`config.mk`:
```
export PLATFORM = asap7
export DESIGN_NAME = soqpsk_mod_sequencer
export DESIGN_NICKNAME = d
export VERILOG_FILES = /design/src/rtl/soqpsk_mod_sequencer.sv
export SDC_FILE = /design/constraint.sdc
export NUM_CORES = 1
export LEC_CHECK = 0
export BUFFER_PORTS_ARGS = -buffer_cell BUFx2_ASAP7_75t_R
export CAP_MARGIN = 20
export CELL_PAD_IN_SITES_DETAIL_PLACEMENT = 2
export CELL_PAD_IN_SITES_GLOBAL_PLACEMENT = 2
export CORE_MARGIN = 1.2
export CORE_UTILIZATION = 39
export CORNER = BC
export DETAILED_ROUTE_END_ITERATION = 8
export GPL_TIMING_DRIVEN = 0
export PLACE_DENSITY = 0.86
export SYNTH_ARGS = -nofsm -noshare
export SYNTH_HDL_FRONTEND = slang
export SYNTH_SLANG_ARGS = --single-unit
```
`constraint.sdc`:
```
# times in ps, capacitances in fF
create_clock -name clk -period 340 [get_ports clk]
set_input_delay 0 -clock clk [delete_from_list [all_inputs] [get_ports clk]]
set_output_delay 0 -clock clk [all_outputs]
set_load 1 [all_outputs]
```
`src/rtl/soqpsk_mod_sequencer.sv`:
```
// SOQPSK modulator sequencer: bit-rate timing, IDLE/FLUSH/RUN/DRAIN control, ternary symbol output.
// Define SOQPSK_PRECODE_EN for the SOQPSK precoder; otherwise binary OQPSK symbols (+1/-1) are emitted.
module soqpsk_mod_sequencer (
    input  logic        clk,
    input  logic        reset,
    input  logic        enable,
    input  logic [15:0] bitrateDivider,
    input  logic        modData,
    input  logic        modDataValid,
    input  logic        clrStatus,
    output logic        modClkOut,
    output logic        firNd,
    output logic [2:0]  firSym,
    output logic        running,
    output logic        underflow
);
    typedef enum logic [1:0] {IDLE, FLUSH, RUN, DRAIN} stateT;

    localparam logic [2:0] SYM_POS = 3'b001;
    localparam logic [2:0] SYM_NEG = 3'b111;

    stateT       state;
    logic [15:0] count;
    logic [15:0] reloadVal;
    logic [2:0]  symCount;
    logic        tick;
    logic        symTick;
    logic [2:0]  dataSym;
`ifdef SOQPSK_PRECODE_EN
    logic        aPrev1;
    logic        aPrev2;
    logic        parity;
`endif

    always_comb begin
        reloadVal = (bitrateDivider == '0) ? 16'd1 : bitrateDivider;
        tick      = (state != IDLE) && (count == '0);
        symTick   = tick && !modClkOut;
    end

    always_comb begin
        dataSym = modData ? SYM_POS : SYM_NEG;
`ifdef SOQPSK_PRECODE_EN
        // With +1 stored as 1, the sign of alpha reduces to parity ^ a[k-1] ^ a[k].
        if (modData == aPrev2)
            dataSym = '0;
        else
            dataSym = (parity ^ aPrev1 ^ modData) ? SYM_POS : SYM_NEG;
`endif
    end

`ifdef SOQPSK_PRECODE_EN
    // History only matters in RUN; holding it at -1,-1 / k=0 elsewhere gives the FLUSH entry values.
    always_ff @(posedge clk) begin
        if (!reset || state != RUN) begin
            aPrev1 <= 1'b0;
            aPrev2 <= 1'b0;
            parity <= 1'b0;
        end else if (symTick && enable && modDataValid) begin
            aPrev2 <= aPrev1;
            aPrev1 <= modData;
            parity <= !parity;
        end
    end
`endif

    always_ff @(posedge clk) begin
        if (!reset) begin
            state     <= IDLE;
            count     <= bitrateDivider;
            symCount  <= '0;
            modClkOut <= 1'b0;
            firNd     <= 1'b0;
            firSym    <= '0;
            running   <= 1'b0;
            underflow <= 1'b0;
        end else begin
            firNd <= tick;
            if (tick) begin
                count     <= reloadVal;
                modClkOut <= !modClkOut;
            end else if (state != IDLE) begin
                count <= count - 16'd1;
            end
            if (clrStatus)
                underflow <= 1'b0;

            case (state)
                IDLE: begin
                    count     <= bitrateDivider;
                    modClkOut <= 1'b0;
                    firSym    <= '0;
                    symCount  <= '0;
                    running   <= 1'b0;
                    if (enable)
                        state <= FLUSH;
                end
                FLUSH, RUN: begin
                    if (!enable) begin
                        // A symbol tick coinciding with the drop is the first drain symbol.
                        state    <= DRAIN;
                        running  <= 1'b0;
                        symCount <= symTick ? 3'd1 : 3'd0;
                        if (symTick)
                            firSym <= '0;
                    end else if (symTick) begin
                        if (state == FLUSH) begin
                            firSym   <= '0;
                            symCount <= symCount + 3'd1;
                            if (symCount == 3'd7) begin
                                state   <= RUN;
                                running <= 1'b1;
                            end
                        end else if (modDataValid) begin
                            firSym <= dataSym;
                        end else begin
                            firSym    <= '0;
                            underflow <= 1'b1;
                        end
                    end
                end
                DRAIN: begin
                    if (symTick) begin
                        firSym   <= '0;
                        symCount <= symCount + 3'd1;
                        if (symCount == 3'd7)
                            state <= enable ? FLUSH : IDLE;
                    end
                end
                default: state <= IDLE;
            endcase
        end
    end
endmodule

```
`asap7_excerpts/config.mk`:
```
# Excerpt of asap7/config.mk
# The design's config.mk overrides what is set with ?=.
export DONT_USE_CELLS          = *x1p*_ASAP7* *xp*_ASAP7*
export DONT_USE_CELLS          += SDF* ICG*
export MIN_ROUTING_LAYER       ?= M2
export MIN_CLK_ROUTING_LAYER   ?= M4
export MAX_ROUTING_LAYER       ?= M7
```
`asap7_excerpts/tech.lef`:
```
# Excerpt of asap7/lef/asap7_tech_1x_201209.lef
LAYER M2
  TYPE ROUTING ;
  DIRECTION HORIZONTAL ;
  WIDTH 0.018 ;
  PITCH 0.045 0.036 ;
END M2
LAYER M3
  TYPE ROUTING ;
  DIRECTION VERTICAL ;
  PITCH 0.036 ;
  WIDTH 0.018 ;
END M3
LAYER M4
  TYPE ROUTING ;
  DIRECTION HORIZONTAL ;
  PITCH 0.048 ;
  WIDTH 0.024 ;
END M4
LAYER M5
  TYPE ROUTING ;
  DIRECTION VERTICAL ;
  PITCH 0.048 ;
  WIDTH 0.024 ;
END M5
LAYER M6
  TYPE ROUTING ;
  DIRECTION HORIZONTAL ;
  PITCH 0.064 ;
  WIDTH 0.032 ;
END M6
LAYER M7
  TYPE ROUTING ;
  DIRECTION VERTICAL ;
  PITCH 0.064 ;
  WIDTH 0.032 ;
  TYPE ROUTING ;
  DIRECTION VERTICAL ;
END M7
# Excerpt of asap7/lef/asap7sc7p5t_28_R_1x_220121a.lef
SITE asap7sc7p5t
  CLASS CORE ;
  SIZE 0.054 BY 0.270 ;
END asap7sc7p5t
```
`asap7_excerpts/setRC.tcl`:
```
# Excerpt of asap7/setRC.tcl
# Resistance in kohm and capacitance in fF, per um of wire. Final timing uses extracted values instead.
set_layer_rc -layer M2 -resistance 4.62311E-02 -capacitance 1.84542E-01
set_layer_rc -layer M3 -resistance 3.63251E-02 -capacitance 1.53955E-01
set_layer_rc -layer M4 -resistance 2.03083E-02 -capacitance 1.89434E-01
set_layer_rc -layer M5 -resistance 1.93005E-02 -capacitance 1.71593E-01
set_layer_rc -layer M6 -resistance 1.18619E-02 -capacitance 1.76146E-01
set_layer_rc -layer M7 -resistance 1.25311E-02 -capacitance 1.47030E-01
set_wire_rc -signal -resistance 3.23151E-02 -capacitance 1.73323E-01
set_wire_rc -clock -resistance 5.13971E-02 -capacitance 1.44549E-01
```
`asap7_excerpts/cells.lib`:
```
/* Excerpt of the cell library that the flow read, with its values unchanged. Cells: for some kinds
   of gate, the type with the most total area after synthesis of run 1. It also covers part of the
   worst setup path after layout of run 1. Some of that path's arcs have their delay table, with
   only the index points near the path's slews and loads. Where several tables fit an arc's edges,
   the slowest sets its delay; tables that set no delay on this path are left out. Units and nominal
   conditions, the same in each file, are given once. Everything else is left out. */
/* asap7/lib/NLDM/asap7sc7p5t_AO_RVT_FF_nldm_211120.lib.gz */
library (asap7sc7p5t_AO_RVT_FF_nldm_211120) {
  delay_model : table_lookup;
  capacitive_load_unit (1,ff);
  leakage_power_unit : "1pW";
  time_unit : "1ps";
  voltage_unit : "1V";
  nom_temperature : 0;
  nom_voltage : 0.77;
  operating_conditions (PVT_0P77V_0C) {
    process : 1;
    temperature : 0;
    voltage : 0.77;
  }
  lu_table_template (delay_template_7x7_x1) {
    variable_1 : input_net_transition;
    variable_2 : total_output_net_capacitance;
  }
  cell (AO21x1_ASAP7_75t_R) {
    area : 0.08748;
    leakage_power () {
      value : 82.0151;
    }
    pin (Y) {
      direction : output;
      function : "(A1 * A2) + (B)";
    }
    pin (A1) {
      direction : input;
      capacitance : 0.620008;
    }
    pin (A2) {
      direction : input;
      capacitance : 0.634173;
    }
    pin (B) {
      direction : input;
      capacitance : 0.634463;
    }
  }
  cell (AO32x1_ASAP7_75t_R) {
    area : 0.11664;
    pin (Y) {
      direction : output;
      function : "(A1 * A2 * A3) + (B1 * B2)";
      timing () {
        related_pin : "A2";
        timing_sense : positive_unate;
        timing_type : combinational;
        when : "(A1 * A3 * !B1 * !B2)";
        cell_rise (delay_template_7x7_x1) {
          index_1 ("10, 20, 40, 80");
          index_2 ("0.72, 1.44");
          values ( \
            "17.8329, 20.3579", \
            "19.8181, 22.3486", \
            "22.7385, 25.3188", \
            "26.8593, 29.4885" \
          );
        }
      }
    }
    pin (A1) {
      direction : input;
      capacitance : 0.555933;
    }
    pin (A2) {
      direction : input;
      capacitance : 0.469737;
    }
    pin (A3) {
      direction : input;
      capacitance : 0.517448;
    }
    pin (B1) {
      direction : input;
      capacitance : 0.485909;
    }
    pin (B2) {
      direction : input;
      capacitance : 0.443089;
    }
  }
}
/* asap7/lib/NLDM/asap7sc7p5t_INVBUF_RVT_FF_nldm_220122.lib.gz */
library (asap7sc7p5t_INVBUF_RVT_FF_nldm_211120) {
  lu_table_template (delay_template_7x7_x1) {
    variable_1 : input_net_transition;
    variable_2 : total_output_net_capacitance;
  }
  cell (BUFx2_ASAP7_75t_R) {
    area : 0.0729;
    pin (Y) {
      direction : output;
      function : "A";
      timing () {
        related_pin : "A";
        timing_sense : positive_unate;
        timing_type : combinational;
        cell_rise (delay_template_7x7_x1) {
          index_1 ("5, 10, 20");
          index_2 ("1.44, 2.88");
          values ( \
            "12.833, 15.1458", \
            "14.375, 16.6819", \
            "17.1077, 19.4002" \
          );
        }
      }
    }
    pin (A) {
      direction : input;
      capacitance : 0.577042;
    }
  }
  cell (BUFx6f_ASAP7_75t_R) {
    area : 0.1458;
    pin (Y) {
      direction : output;
      function : "A";
      timing () {
        related_pin : "A";
        timing_sense : positive_unate;
        timing_type : combinational;
        cell_rise (delay_template_7x7_x1) {
          index_1 ("10, 20, 40");
          index_2 ("2.88, 5.76, 11.52");
          values ( \
            "12.7552, 14.4453, 17.3573", \
            "15.2904, 17.0001, 19.9247", \
            "18.7636, 20.5212, 23.5191" \
          );
        }
      }
    }
    pin (A) {
      direction : input;
      capacitance : 1.33316;
    }
  }
}
/* asap7/lib/NLDM/asap7sc7p5t_SIMPLE_RVT_FF_nldm_211120.lib.gz */
library (asap7sc7p5t_SIMPLE_RVT_FF_nldm_250407) {
  lu_table_template (delay_template_7x7) {
    variable_1 : input_net_transition;
    variable_2 : total_output_net_capacitance;
  }
  cell (AND2x2_ASAP7_75t_R) {
    area : 0.08748;
    pin (Y) {
      direction : output;
      function : "(A * B)";
      timing () {
        related_pin : "B";
        timing_sense : positive_unate;
        timing_type : combinational;
        cell_rise (delay_template_7x7) {
          index_1 ("5, 10, 20");
          index_2 ("1.44, 2.88");
          values ( \
            "14.5526, 17.064", \
            "16.0074, 18.5079", \
            "18.674, 21.1732" \
          );
        }
      }
    }
    pin (A) {
      direction : input;
      capacitance : 0.565527;
    }
    pin (B) {
      direction : input;
      capacitance : 0.577011;
    }
  }
  cell (AND3x1_ASAP7_75t_R) {
    area : 0.08748;
    cell_leakage_power : 64.4823;
    leakage_power () {
      value : 64.4823;
    }
    pin (Y) {
      direction : output;
      function : "(A * B * C)";
    }
    pin (A) {
      direction : input;
      capacitance : 0.653322;
    }
    pin (B) {
      direction : input;
      capacitance : 0.612447;
    }
    pin (C) {
      direction : input;
      capacitance : 0.645417;
    }
  }
  cell (AND3x4_ASAP7_75t_R) {
    area : 0.20412;
    pin (Y) {
      direction : output;
      function : "(A * B * C)";
      timing () {
        related_pin : "A";
        timing_sense : positive_unate;
        timing_type : combinational;
        cell_rise (delay_template_7x7) {
          index_1 ("5, 10, 20");
          index_2 ("2.88, 5.76");
          values ( \
            "18.9065, 21.8589", \
            "20.2761, 23.2272", \
            "23.0439, 25.983" \
          );
        }
      }
    }
    pin (A) {
      direction : input;
      capacitance : 1.08526;
    }
    pin (B) {
      direction : input;
      capacitance : 1.04071;
    }
    pin (C) {
      direction : input;
      capacitance : 1.07619;
    }
  }
  cell (AND4x1_ASAP7_75t_R) {
    area : 0.10206;
    pin (Y) {
      direction : output;
      function : "(A * B * C * D)";
      timing () {
        related_pin : "A";
        timing_sense : positive_unate;
        timing_type : combinational;
        cell_rise (delay_template_7x7) {
          index_1 ("10, 20, 40");
          index_2 ("1.44, 2.88, 5.76");
          values ( \
            "23.0759, 27.9072, 36.3079", \
            "25.654, 30.4707, 38.8797", \
            "29.4923, 34.4487, 42.9974" \
          );
        }
      }
    }
    pin (A) {
      direction : input;
      capacitance : 0.65759;
    }
    pin (B) {
      direction : input;
      capacitance : 0.613859;
    }
    pin (C) {
      direction : input;
      capacitance : 0.612111;
    }
    pin (D) {
      direction : input;
      capacitance : 0.630056;
    }
  }
  cell (XNOR2x2_ASAP7_75t_R) {
    area : 0.16038;
    cell_leakage_power : 154.365;
    leakage_power () {
      value : 154.365;
    }
    pin (Y) {
      direction : output;
      function : "(A * B) + (!A * !B)";
    }
    pin (A) {
      direction : input;
      capacitance : 1.08224;
    }
    pin (B) {
      direction : input;
      capacitance : 1.01434;
    }
  }
}
/* asap7/lib/NLDM/asap7sc7p5t_SEQ_RVT_FF_nldm_220123.lib */
library (asap7sc7p5t_SEQ_RVT_FF_nldm_220123) {
  lu_table_template (delay_template_7x7) {
    variable_1 : input_net_transition;
    variable_2 : total_output_net_capacitance;
  }
  cell (DFFHQNx1_ASAP7_75t_R) {
    area : 0.2916;
    leakage_power () {
      value : 150.698;
    }
    pin (QN) {
      direction : output;
      function : "IQN";
      timing () {
        related_pin : "CLK";
        timing_sense : non_unate;
        timing_type : rising_edge;
        cell_rise (delay_template_7x7) {
          index_1 ("20, 40");
          index_2 ("1.44, 2.88, 5.76, 11.52");
          values ( \
            "41.225, 46.6707, 55.7888, 71.7458", \
            "44.9369, 50.3807, 59.4977, 75.4545" \
          );
        }
      }
    }
    pin (CLK) {
      direction : input;
      capacitance : 0.52201;
    }
    pin (D) {
      direction : input;
      capacitance : 0.62135;
    }
    ff (IQN,IQNN) {
      clocked_on : "CLK";
      next_state : "!D";
    }
  }
}
```
; The excerpt's cells in the synthesized netlist of run 1
[synth_cells_by_type]
columns = cell, count, total_area_um2
row1 = DFFHQNx1, 28, 8.165
row2 = AND3x1, 20, 1.750
row3 = AO21x1, 18, 1.575
row4 = XNOR2x2, 8, 1.283
row5 = AND2x2, 9, 0.787
row6 = AND4x1, 3, 0.306
row7 = BUFx2, 4, 0.292
row8 = BUFx6f, 2, 0.292
row9 = AO32x1, 2, 0.233
row10 = AND3x4, 1, 0.204
row11 = types not in the excerpt (22), 86, 8.558
row12 = all cells, 181, 23.445

; Slew, load and delay along the final worst setup path of run 1
; Extracted parasitics: loads include the wires, and delays are computed at the effective capacitance, not at the whole load.
[layout_path_start]
path_kind = reg2reg
launch_clk_at_ps = 41.1
[layout_path_arcs]
columns = cell, pins, edges, input_wire_delay_ps, input_transition_ps, load_cap_fF, cell_delay_ps
row1 = DFFHQNx1, CLK -> QN, rise -> rise, 0.0, 38.2, 5.08, 56.7
row2 = AND4x1, A -> Y, rise -> rise, 0.4, 39.7, 1.72, 30.3
row3 = BUFx6f, A -> Y, rise -> rise, 0.3, 17.2, 10.24, 18.2
row4 = AND3x4, A -> Y, rise -> rise, 1.3, 14.9, 4.14, 22.7
row5 = AND3x1, B -> Y, rise -> rise, 0.6, 13.1, 3.91, 27.9
row6 = AO32x1, A2 -> Y, rise -> rise, 0.5, 28.6, 0.92, 21.8
row7 = BUFx2, A -> Y, rise -> rise, 0.1, 11.0, 0.87, 13.7
row8 = AND2x2, B -> Y, rise -> rise, 0.1, 5.9, 0.85, 13.8
row9 = BUFx2, A -> Y, rise -> rise, 0.1, 7.1, 0.85, 12.5
[layout_path_end]
arrival_ps = 262.2
required_ps = 373.2
slack_ps = 111.0

==> impl_metrics.env, run 1 <==
export IMPL_ios=29
export IMPL_path_max_fanout=9
export IMPL_end_kind="flip-flop"
export IMPL_r2r_start="count[0]"
export IMPL_dpl_cell_count=264
export IMPL_fp_row_count=28
export IMPL_p_leak_uw=0.01964
export IMPL_syn_nets=203
export IMPL_r2r_end="underflow"
export IMPL_drt_pre_antenna_iters=5
export IMPL_dp_hpwl_microns=427.8
export IMPL_cts_num_sinks=28
export IMPL_cts_tree="done"
export IMPL_reg2reg_slack_ps=111
export IMPL_synthTopCellsByArea="DFFHQNx1 (35%), AND3x1 (7.5%), AO21x1 (6.7%)"
export IMPL_drive_gt1_frac=0.5424
export IMPL_fmaxAchievable_mhz=4367
export IMPL_final_cells=327
export IMPL_globalplace_congestion=0.5119
export IMPL_grt_pass1_wl_mm=1.162
export IMPL_worstSetupPathType="flip-flop to flip-flop"
export IMPL_syn_area_per_cell_sq_um=0.1295
export IMPL_cts_buffer_depth=2
export IMPL_die_h_microns=10.15
export IMPL_finalHoldViolCount=0
export IMPL_synthToLayoutAreaGrowth_pct=35.13
export IMPL_holdCritPathClass="input port to flip-flop"
export IMPL_htreeDepth=1
export IMPL_m3WireLength_microns=417
export IMPL_drtAntennaViolNets=0
export IMPL_synth_warnings=1
export IMPL_top_layer="M5"
export IMPL_netlist_area_sq_um=23.45
export IMPL_slew_viol_final=0
export IMPL_antenna_cells=0
export IMPL_yosysTopAreaCell="DFFHQNx1"
export IMPL_wl_m4_microns=39
export IMPL_synth_top_area_frac=0.3483
export IMPL_holdPathEnd="firSym[2]"
export IMPL_grt_pass1_vias=2227
export IMPL_grt_max_degree=16
export IMPL_pwr_density_cell_nw_per_um2=9288
export IMPL_grt_usage=0.09162
export IMPL_setup_tns_final_ps=0
export IMPL_route_detailed_drc=0
export IMPL_most_common_layout_cells="BUFx2 (93), DFFHQNx1 (28), AND3x1 (20)"
export IMPL_fp_dieArea_sq_um=103.1
export IMPL_worst_slew_pin_slew_ps=43.16
export IMPL_max_cap_violations=0
export IMPL_finalCritPeriodShare=0.6735
export IMPL_synth_cell_types=32
export IMPL_max_slew_margin=0.8651
export IMPL_wl_m2_microns=274
export IMPL_seq_area_frac_synth=0.3483
export IMPL_root_buffer="BUFx2"
export IMPL_fin_util=0.5465
export IMPL_wl_per_cell_microns=2.266
export IMPL_cts_buffers=3
export IMPL_layout_nets=294
export IMPL_ir_worst_vdd_mv=2.307
export IMPL_vias_per_cell=6.416
export IMPL_finalCriticalPeriod_ps=229.0
export IMPL_insertion_delay_ps=41
export IMPL_vias=2098
export IMPL_reg2regPathDepth=8
export IMPL_rsz0062_at_grt="no"
export IMPL_outcome="finished clean"
export IMPL_syn_inst=181
export IMPL_synth_seq_cells=28
export IMPL_grt_overflow=0
export IMPL_clk_transition_reported_paths_ps=38
export IMPL_finClkSkew_ps=5.137
export IMPL_post_cts_resized=0
export IMPL_hold_path_depth=4
export IMPL_setup_viol=0
export IMPL_final_common_cell="BUFx2"
export IMPL_cp_start_kind="flip-flop"
export IMPL_initial_core_util=0.4044
export IMPL_core_area_sq_um=57.97
export IMPL_first_iter_violations=42
export IMPL_required_ps=373
export IMPL_crit_arrival_ps=262
export IMPL_wl_microns=741
export IMPL_die_w_microns=10.15
export IMPL_numPortBuffers=27
export IMPL_min_from="modDataValid"
[registers in the layout, summed over array words and instances, names as in the netlist]
register,flops
running,1
count,16
firNd,1
state,2
modClkOut,1
underflow,1
firSym,3
symCount,3
[routing by layer]
layer	vias to the layer above	GRT usage
M1	824	-
M2	1182	0.1789
M3	80	0.2222
M4	12	0.02003
M5	0	0.01374
M6	0	0
M7	-	0
[worst max-delay path by stage]
stage	from	cells after the start	endpoint	slack, ps
after floorplan	count[0]	6	firSym[2]	148
after global placement	count[0]	7	count[7]	135
after detailed placement	count[0]	7	count[7]	131
after CTS	count[0]	8	underflow	121
after global routing	count[0]	8	underflow	105
final	count[0]	8	underflow	111
[cells by family after synthesis]
logic type,count (synthesis),synth area share
AO/OA/AOI/OAI,50,0.2301
AND/OR/NAND/NOR,66,0.2854
buffers and inverters,27,0.06779
flip-flops,28,0.3483
XOR/XNOR,10,0.06841
[cell usage after synthesis]
master	number
NAND2x2	1
OA211x2	10
AO21x1	18
OAI21x1	3
INVx1	19
OR2x2	2
OR3x1	3
BUFx2	4
AOI211x1	2
AND3x1	20
XNOR2x2	8
AND3x4	1
AO32x1	2
BUFx3	2
OA21x2	8
XOR2x2	2
AND4x1	3
BUFx6f	2
AND5x1	2
NOR2x1	4
OR4x1	4
OR5x1	3
NAND3x2	1
AOI21x1	4
AND4x2	3
AO21x2	2
AND2x2	9
NAND2x1	7
OA221x2	1
NAND3x1	2
AND2x4	1
DFFHQNx1	28
[worst max-delay path, cell delays in order, from the launching register on]
cell and delay (ps):
DFFHQNx1 57, AND4x1 30, BUFx6f 18, AND3x4 23
AND3x1 28, AO32x1 22, BUFx2 14, AND2x2 14
BUFx2 13
[power by group]
| group | switching, uW | internal [uW] | total, uW |
|---|---|---|---|
| Sequential | 10.8 | 135 | 146 |
| Clock | 40.9 | 19.3 | 60.2 |
| Combinational | 38.6 | 49.6 | 88.3 |
| Total | 90.3 | 204 | 294 |
[cell type report]
| type | count | area, sq um |
|---|---|---|
| Timing Repair Buffer | 86 | 6.269 |
| Inverter | 19 | 0.8311 |
| Buffer | 8 | 0.7582 |
| Tap cell | 56 | 1.633 |
| Clock buffer | 4 | 0.3353 |
| Multi-Input combinational cell | 126 | 13.69 |
| Fill cell | 436 | 26.29 |
| Sequential cell | 28 | 8.165 |
[stage by stage]
stage / cell area (sq um) / power, uW / hold slack (ps) / setup slack, ps
finish: 31.68 / 294.3 / 3.993 / 111.0
CTS: 31.68 / 289.5 / 3.356 / 121.2
global placement: 27.05 / 214.1 / 16.35 / 135.4
floorplan: 23.44 / 203.0 / 3.577 / 147.5
detailed placement: 27.05 / 216.4 / 16.58 / 130.9
global route: 31.68 / 300.8 / 4.182 / 104.9
[what timing repair did]
item                      4_1_cts  5_1_grt
hold endpoints to repair       22        0
setup buffers                   0        0
hold buffers                   59        0
(Power assumes the default switching activity.)
==> inputs of run 2 (changes only) <==
- CORE_UTILIZATION: 39 -> 33
- PLACE_DENSITY: 0.86 -> 0.78
- clock period: 340 -> 195 ps (I/O delays scaled with it)
==> run 2 against run 1 <==
The flow now finishes with violations (hold timing, setup timing). Worst hold slack lost 4.5 ps. Highest routed layer unchanged. Setup slack got worse by 110 ps. Via count grew 0.38%. Critical path depth unchanged.
==> impl_metrics.env, run 2 (same netlist as run 1, synthesis figures left out) <==
export IMPL_numPortBuffers=27
export IMPL_finalCriticalPeriod_ps=195.7
export IMPL_cts_buffers=3
export IMPL_final_common_cell="BUFx2"
export IMPL_p_clk_frac=0.203
export IMPL_layout_nets=304
export IMPL_grt_overflow=0
export IMPL_vias_per_cell=6.176
export IMPL_root_buffer="BUFx2"
export IMPL_setup_viol=2
export IMPL_p_total_uw=521.8
export IMPL_cts_buffer_depth=2
export IMPL_fmaxAchievable_mhz=5109
export IMPL_end_kind="flip-flop"
export IMPL_grt_pass1_vias=2085
export IMPL_crit_cells=8
export IMPL_crit_chain="AND4x1 -> BUFx6f -> AND2x4 -> NAND3x2 -> BUFx6f -> AO21x1 -> OA21x2 -> BUFx2"
export IMPL_grt_pass1_wl_mm=1.010
export IMPL_max_slew_margin=0.8722
export IMPL_vias=2106
export IMPL_cp_startpoint="count[0]"
export IMPL_synthToLayoutAreaGrowth_pct=40.36
export IMPL_required_ps=228
export IMPL_finalHoldViolCount=1
export IMPL_grt_usage=0.06925
export IMPL_die_h_microns=10.83
export IMPL_dpl_cell_count=268
export IMPL_clk_transition_reported_paths_ps=38
export IMPL_cp_top_family="simple AND/OR/NAND/NOR gates"
export IMPL_cp_common_cell="BUFx6f"
export IMPL_worstSetupPathType="flip-flop to flip-flop"
export IMPL_outcome="finished, violations left"
export IMPL_wl_per_cell_microns=2.059
export IMPL_drtAntennaViolNets=0
export IMPL_most_common_layout_cells="BUFx2 (89), DFFHQNx1 (27), INVx1 (19), AND3x1 (19), AO21x1 (18)"
export IMPL_drt_pre_antenna_iters=3
export IMPL_largest_reg_flops=16
export IMPL_finalCritPeriodShare=1.004
export IMPL_r2r_start="count[0]"
export IMPL_route_detailed_drc=0
export IMPL_critPathBufInv=3
export IMPL_antenna_cells=0
export IMPL_path_max_fanout=9
export IMPL_p_comb_frac=0.319
export IMPL_p_leak_uw=0.02085
export IMPL_worst_slew_pin_slew_ps=40.89
export IMPL_fillers=490
export IMPL_fp_dieArea_sq_um=117.2
export IMPL_cpMaxStageDelayCell="DFFHQNx2"
export IMPL_violations="hold timing, setup timing"
export IMPL_htreeDepth=1
export IMPL_critical_path_endpoint="count[11]"
export IMPL_max_cap_violations=0
export IMPL_rsz0062_at_grt="yes"
export IMPL_setup_ws_ps=-0.7239
export IMPL_swShare=0.3025
export IMPL_ir_worst_vdd_mv=3.540
export IMPL_holdCritPathClass="input port to flip-flop"
export IMPL_power_frac_seq=0.477
export IMPL_r2r_end="count[11]"
export IMPL_finClkSkew_ps=3.713
export IMPL_wl_microns=702
export IMPL_p_sw_uw=157.9
export IMPL_core_area_sq_um=67.80
export IMPL_reg2regPathDepth=8
export IMPL_reg2reg_slack_ps=-0.7
export IMPL_pwr_density_cell_nw_per_um2=15860
export IMPL_cts_tree="done"
export IMPL_fp_row_count=30
export IMPL_grt_max_degree=16
export IMPL_worst_path_largest_cell_delay_ps=49
export IMPL_holdWs_ps=-0.4638
export IMPL_drive_gt1_frac=0.5694
export IMPL_regMostFlops="count"
export IMPL_slew_viol_final=0
export IMPL_globalplace_congestion=0.5239
export IMPL_cts_num_sinks=28
export IMPL_ios=29
export IMPL_final_cells=341
export IMPL_dp_hpwl_microns=387.2
export IMPL_cp_start_kind="flip-flop"
export IMPL_initial_core_util=0.3458
export IMPL_p_int_uw=363.9
export IMPL_die_w_microns=10.83
export IMPL_insertion_delay_ps=40
export IMPL_crit_arrival_ps=229
export IMPL_reg_top3="count (16), firSym (3), symCount (3)"
export IMPL_first_iter_violations=36
[run 2: routing by layer]
metal,global-route usage,routed length (microns),vias to the layer above
M3,0.1585,377,78
M6,0,0,0
M1,-,-,844
M2,0.1427,263,1166
M7,0,0,-
M4,0.01515,43,18
M5,0.01424,17,0
[run 2: final cells by class]
cell class              instances  area [sq um]  share of cell area
repair buffers                 96         7.203              0.2189
multi-input cells             126         13.82              0.4200
clock buffers                   4        0.3353             0.01019
well taps                      60         1.750             0.05317
inverters                      19        0.8311             0.02525
plain buffers                   8        0.7873             0.02393
flip-flops and latches         28         8.179              0.2486
[run 2: worst min path at each step]
stage | cells past startpoint | start | slack (ps) | end
2_1_floorplan | 1 | bitrateDivider[13] | 4 | count[13]
3_3_place_gp | 2 | bitrateDivider[9] | 16 | count[9]
3_5_place_dp | 2 | bitrateDivider[9] | 16 | count[9]
4_1_cts | 5 | modDataValid | 1 | underflow
5_1_grt | 5 | modDataValid | -0.3 | underflow
6_report | 5 | modDataValid | -0.5 | underflow
[run 2: repair_timing]
action                                  CTS  global route
pin swaps                                 0             2
gates resized for setup                   1             5
setup buffers                             5             8
cloned                                    0             1
endpoints found under the hold margin    23             0
hold buffers                             55             0
endpoints found under the setup margin   16            16
[run 2: tightest hold or removal path: cells and delay by family]
family / cells / cell delay (ps)
and+or+nand+nor: 1 / 13
buffers and inverters: 3 / 28
AOI/OAI and AO/OA: 1 / 14
[run 2: power groups by stage]
stage          combinational (uW)  clock, uW  sequential (uW)
2_1_floorplan                95.6          0              258
3_3_place_gp                  115          0              260
3_5_place_dp                  116          0              260
4_1_cts                       154        105              249
5_1_grt                       174        111              250
6_report                      167        106              249
[run 2: through the flow]
step / TNS (ps) / util / cell area, sq um / setup WS, ps / hold WS, ps
2_1_floorplan: 0 / - / 23.44 / 2.502 / 3.577
3_3_place_gp: -119.8 / 0.4006 / 27.16 / -11.42 / 16.47
3_5_place_dp: -129.0 / 0.4006 / 27.16 / -11.82 / 16.50
4_1_cts: 0 / 0.4714 / 31.96 / 1.056 / 1.452
5_1_grt: -14.40 / 0.4854 / 32.91 / -3.403 / -0.2985
6_report: -0.8137 / 0.4854 / 32.91 / -0.7239 / -0.4638
==> inputs of run 3 (changes only) <==
- CELL_PAD_IN_SITES_DETAIL_PLACEMENT: 2 -> default
- CELL_PAD_IN_SITES_GLOBAL_PLACEMENT: 2 -> default
- CORE_UTILIZATION: 33 -> 51
==> run 3 against run 2 <==
The flow now finishes without violations. Fmax rose by 1.8%. Via count fell by 1.4%. Power fell by 2.3%. Largest cell class unchanged.
==> impl_metrics.env, run 3 (same netlist as run 1, synthesis figures left out) <==
export IMPL_p_clk_frac=0.197
export IMPL_reg2regPathDepth=5
export IMPL_globalplace_congestion=0.5100
export IMPL_die_h_microns=9.180
export IMPL_setup_viol=0
export IMPL_initial_core_util=0.5403
export IMPL_htreeDepth=1
export IMPL_worst_slew_pin_slew_ps=38.98
export IMPL_vias=2076
export IMPL_dp_slack_ps=-9.071
export IMPL_reg2reg_slack_ps=3
export IMPL_finalCriticalPeriod_ps=192.3
export IMPL_reg_top3="count (16), firSym (3), symCount (3)"
export IMPL_setup_ws_ps=2.723
export IMPL_p_comb_frac=0.313
export IMPL_largest_reg_flops=16
export IMPL_power_frac_seq=0.489
export IMPL_ios=29
export IMPL_swShare=0.2930
export IMPL_numPortBuffers=27
export IMPL_regMostFlops="count"
export IMPL_drtAntennaViolNets=0
export IMPL_cp_start_kind="flip-flop"
export IMPL_antenna_cells=0
export IMPL_cts_num_sinks=28
export IMPL_clk_transition_reported_paths_ps=36
export IMPL_end_kind="flip-flop"
export IMPL_slew_viol_final=0
export IMPL_pwr_density_cell_nw_per_um2=15820
export IMPL_finalHoldViolCount=0
export IMPL_synthToLayoutAreaGrowth_pct=37.37
export IMPL_cts_buffers=3
export IMPL_first_iter_violations=58
export IMPL_core_area_sq_um=43.39
export IMPL_hold_path_depth=5
export IMPL_path_max_fanout=5
export IMPL_fmaxAchievable_mhz=5201
export IMPL_wl_per_cell_microns=1.698
export IMPL_vias_per_cell=6.388
export IMPL_finClkSkew_ps=4.114
export IMPL_ir_worst_vdd_mv=4.141
export IMPL_fp_dieArea_sq_um=84.27
export IMPL_max_cap_violations=0
export IMPL_drive_gt1_frac=0.5596
export IMPL_dp_hpwl_microns=345.8
export IMPL_holdWs_ps=2.965
export IMPL_most_common_layout_cells="BUFx2 (90), DFFHQNx1 (27), AND3x1 (20)"
export IMPL_drt_pre_antenna_iters=3
export IMPL_root_buffer="BUFx2"
export IMPL_outcome="finished clean"
export IMPL_grt_overflow=0
export IMPL_required_ps=226
export IMPL_max_slew_margin=0.8782
export IMPL_fp_row_count=24
export IMPL_route_detailed_drc=0
export IMPL_insertion_delay_ps=40
export IMPL_holdCritPathClass="input port to flip-flop"
export IMPL_crit_arrival_ps=223
export IMPL_p_total_uw=509.6
export IMPL_grt_usage=0.07761
export IMPL_p_int_uw=360.3
export IMPL_die_w_microns=9.180
export IMPL_grt_pass1_wl_microns=866
export IMPL_p_sw_uw=149.3
export IMPL_final_common_cell="BUFx2"
export IMPL_grt_max_degree=16
export IMPL_worstSetupPathType="flip-flop to flip-flop"
export IMPL_cts_buffer_depth=2
export IMPL_p_leak_uw=0.02055
export IMPL_layout_nets=300
export IMPL_finalCritPeriodShare=0.9860
export IMPL_grt_pass1_vias=1999
export IMPL_wl_microns=552
export IMPL_cts_tree="done"
run 3: worst paths after layout:
path / from / endpoint
worst max register to register: count[5] / running
worst min register to register: symCount[2] / symCount[2]
worst max-delay path: count[5] / running
worst min-delay path: modDataValid / underflow
run 3: worst max-delay path, stage by stage, from the launching register on:
cell      delay [ps]
DFFHQNx1          50
AND4x2            37
AND3x4            26
AND3x1            27
OA211x2           23
OA211x2           18
run 3: routing by layer:
metal | GRT usage | wire length [microns]
M5 | 0.02621 | 24
M2 | 0.1461 | 191
M3 | 0.1725 | 288
M4 | 0.02712 | 48
M6 | 0 | 0
M7 | 0 | 0
run 3: metrics by stage:
step	std cells	setup TNS (ps)	utilization	instance area (sq um)
after floorplan	181	0	-	23.44
after global placement	256	-72.27	0.6179	26.81
after detailed placement	256	-100.0	0.6179	26.81
after CTS	319	0	0.7265	31.52
after global routing	325	-0.6543	0.7423	32.21
final	325	0	0.7423	32.21
run 3: final cells by class:
cell class | count | area, sq um
Sequential cell | 28 | 8.179
Multi-Input combinational cell | 126 | 13.81
Fill cell | 192 | 11.18
Inverter | 19 | 0.8311
Buffer | 8 | 0.7582
Tap cell | 48 | 1.400
Timing Repair Buffer | 92 | 6.896
Clock buffer | 4 | 0.3353
run 3: timing repair:
action	4_1_cts	5_1_grt
setup buffers	4	5
hold endpoints to repair	24	0
resized for setup	1	2
hold buffers	55	0
endpoints found under the setup margin	16	15
pin swaps	0	2
cloned	0	1
run 3: power groups by stage:
| stage | Sequential [uW] | Clock, uW | Combinational [uW] |
|---|---|---|---|
| floorplan | 258 | 0 | 95.6 |
| global placement | 259 | 0 | 113 |
| detailed placement | 260 | 0 | 115 |
| CTS | 249 | 102 | 151 |
| global route | 251 | 108 | 166 |
| finish | 249 | 101 | 160 |
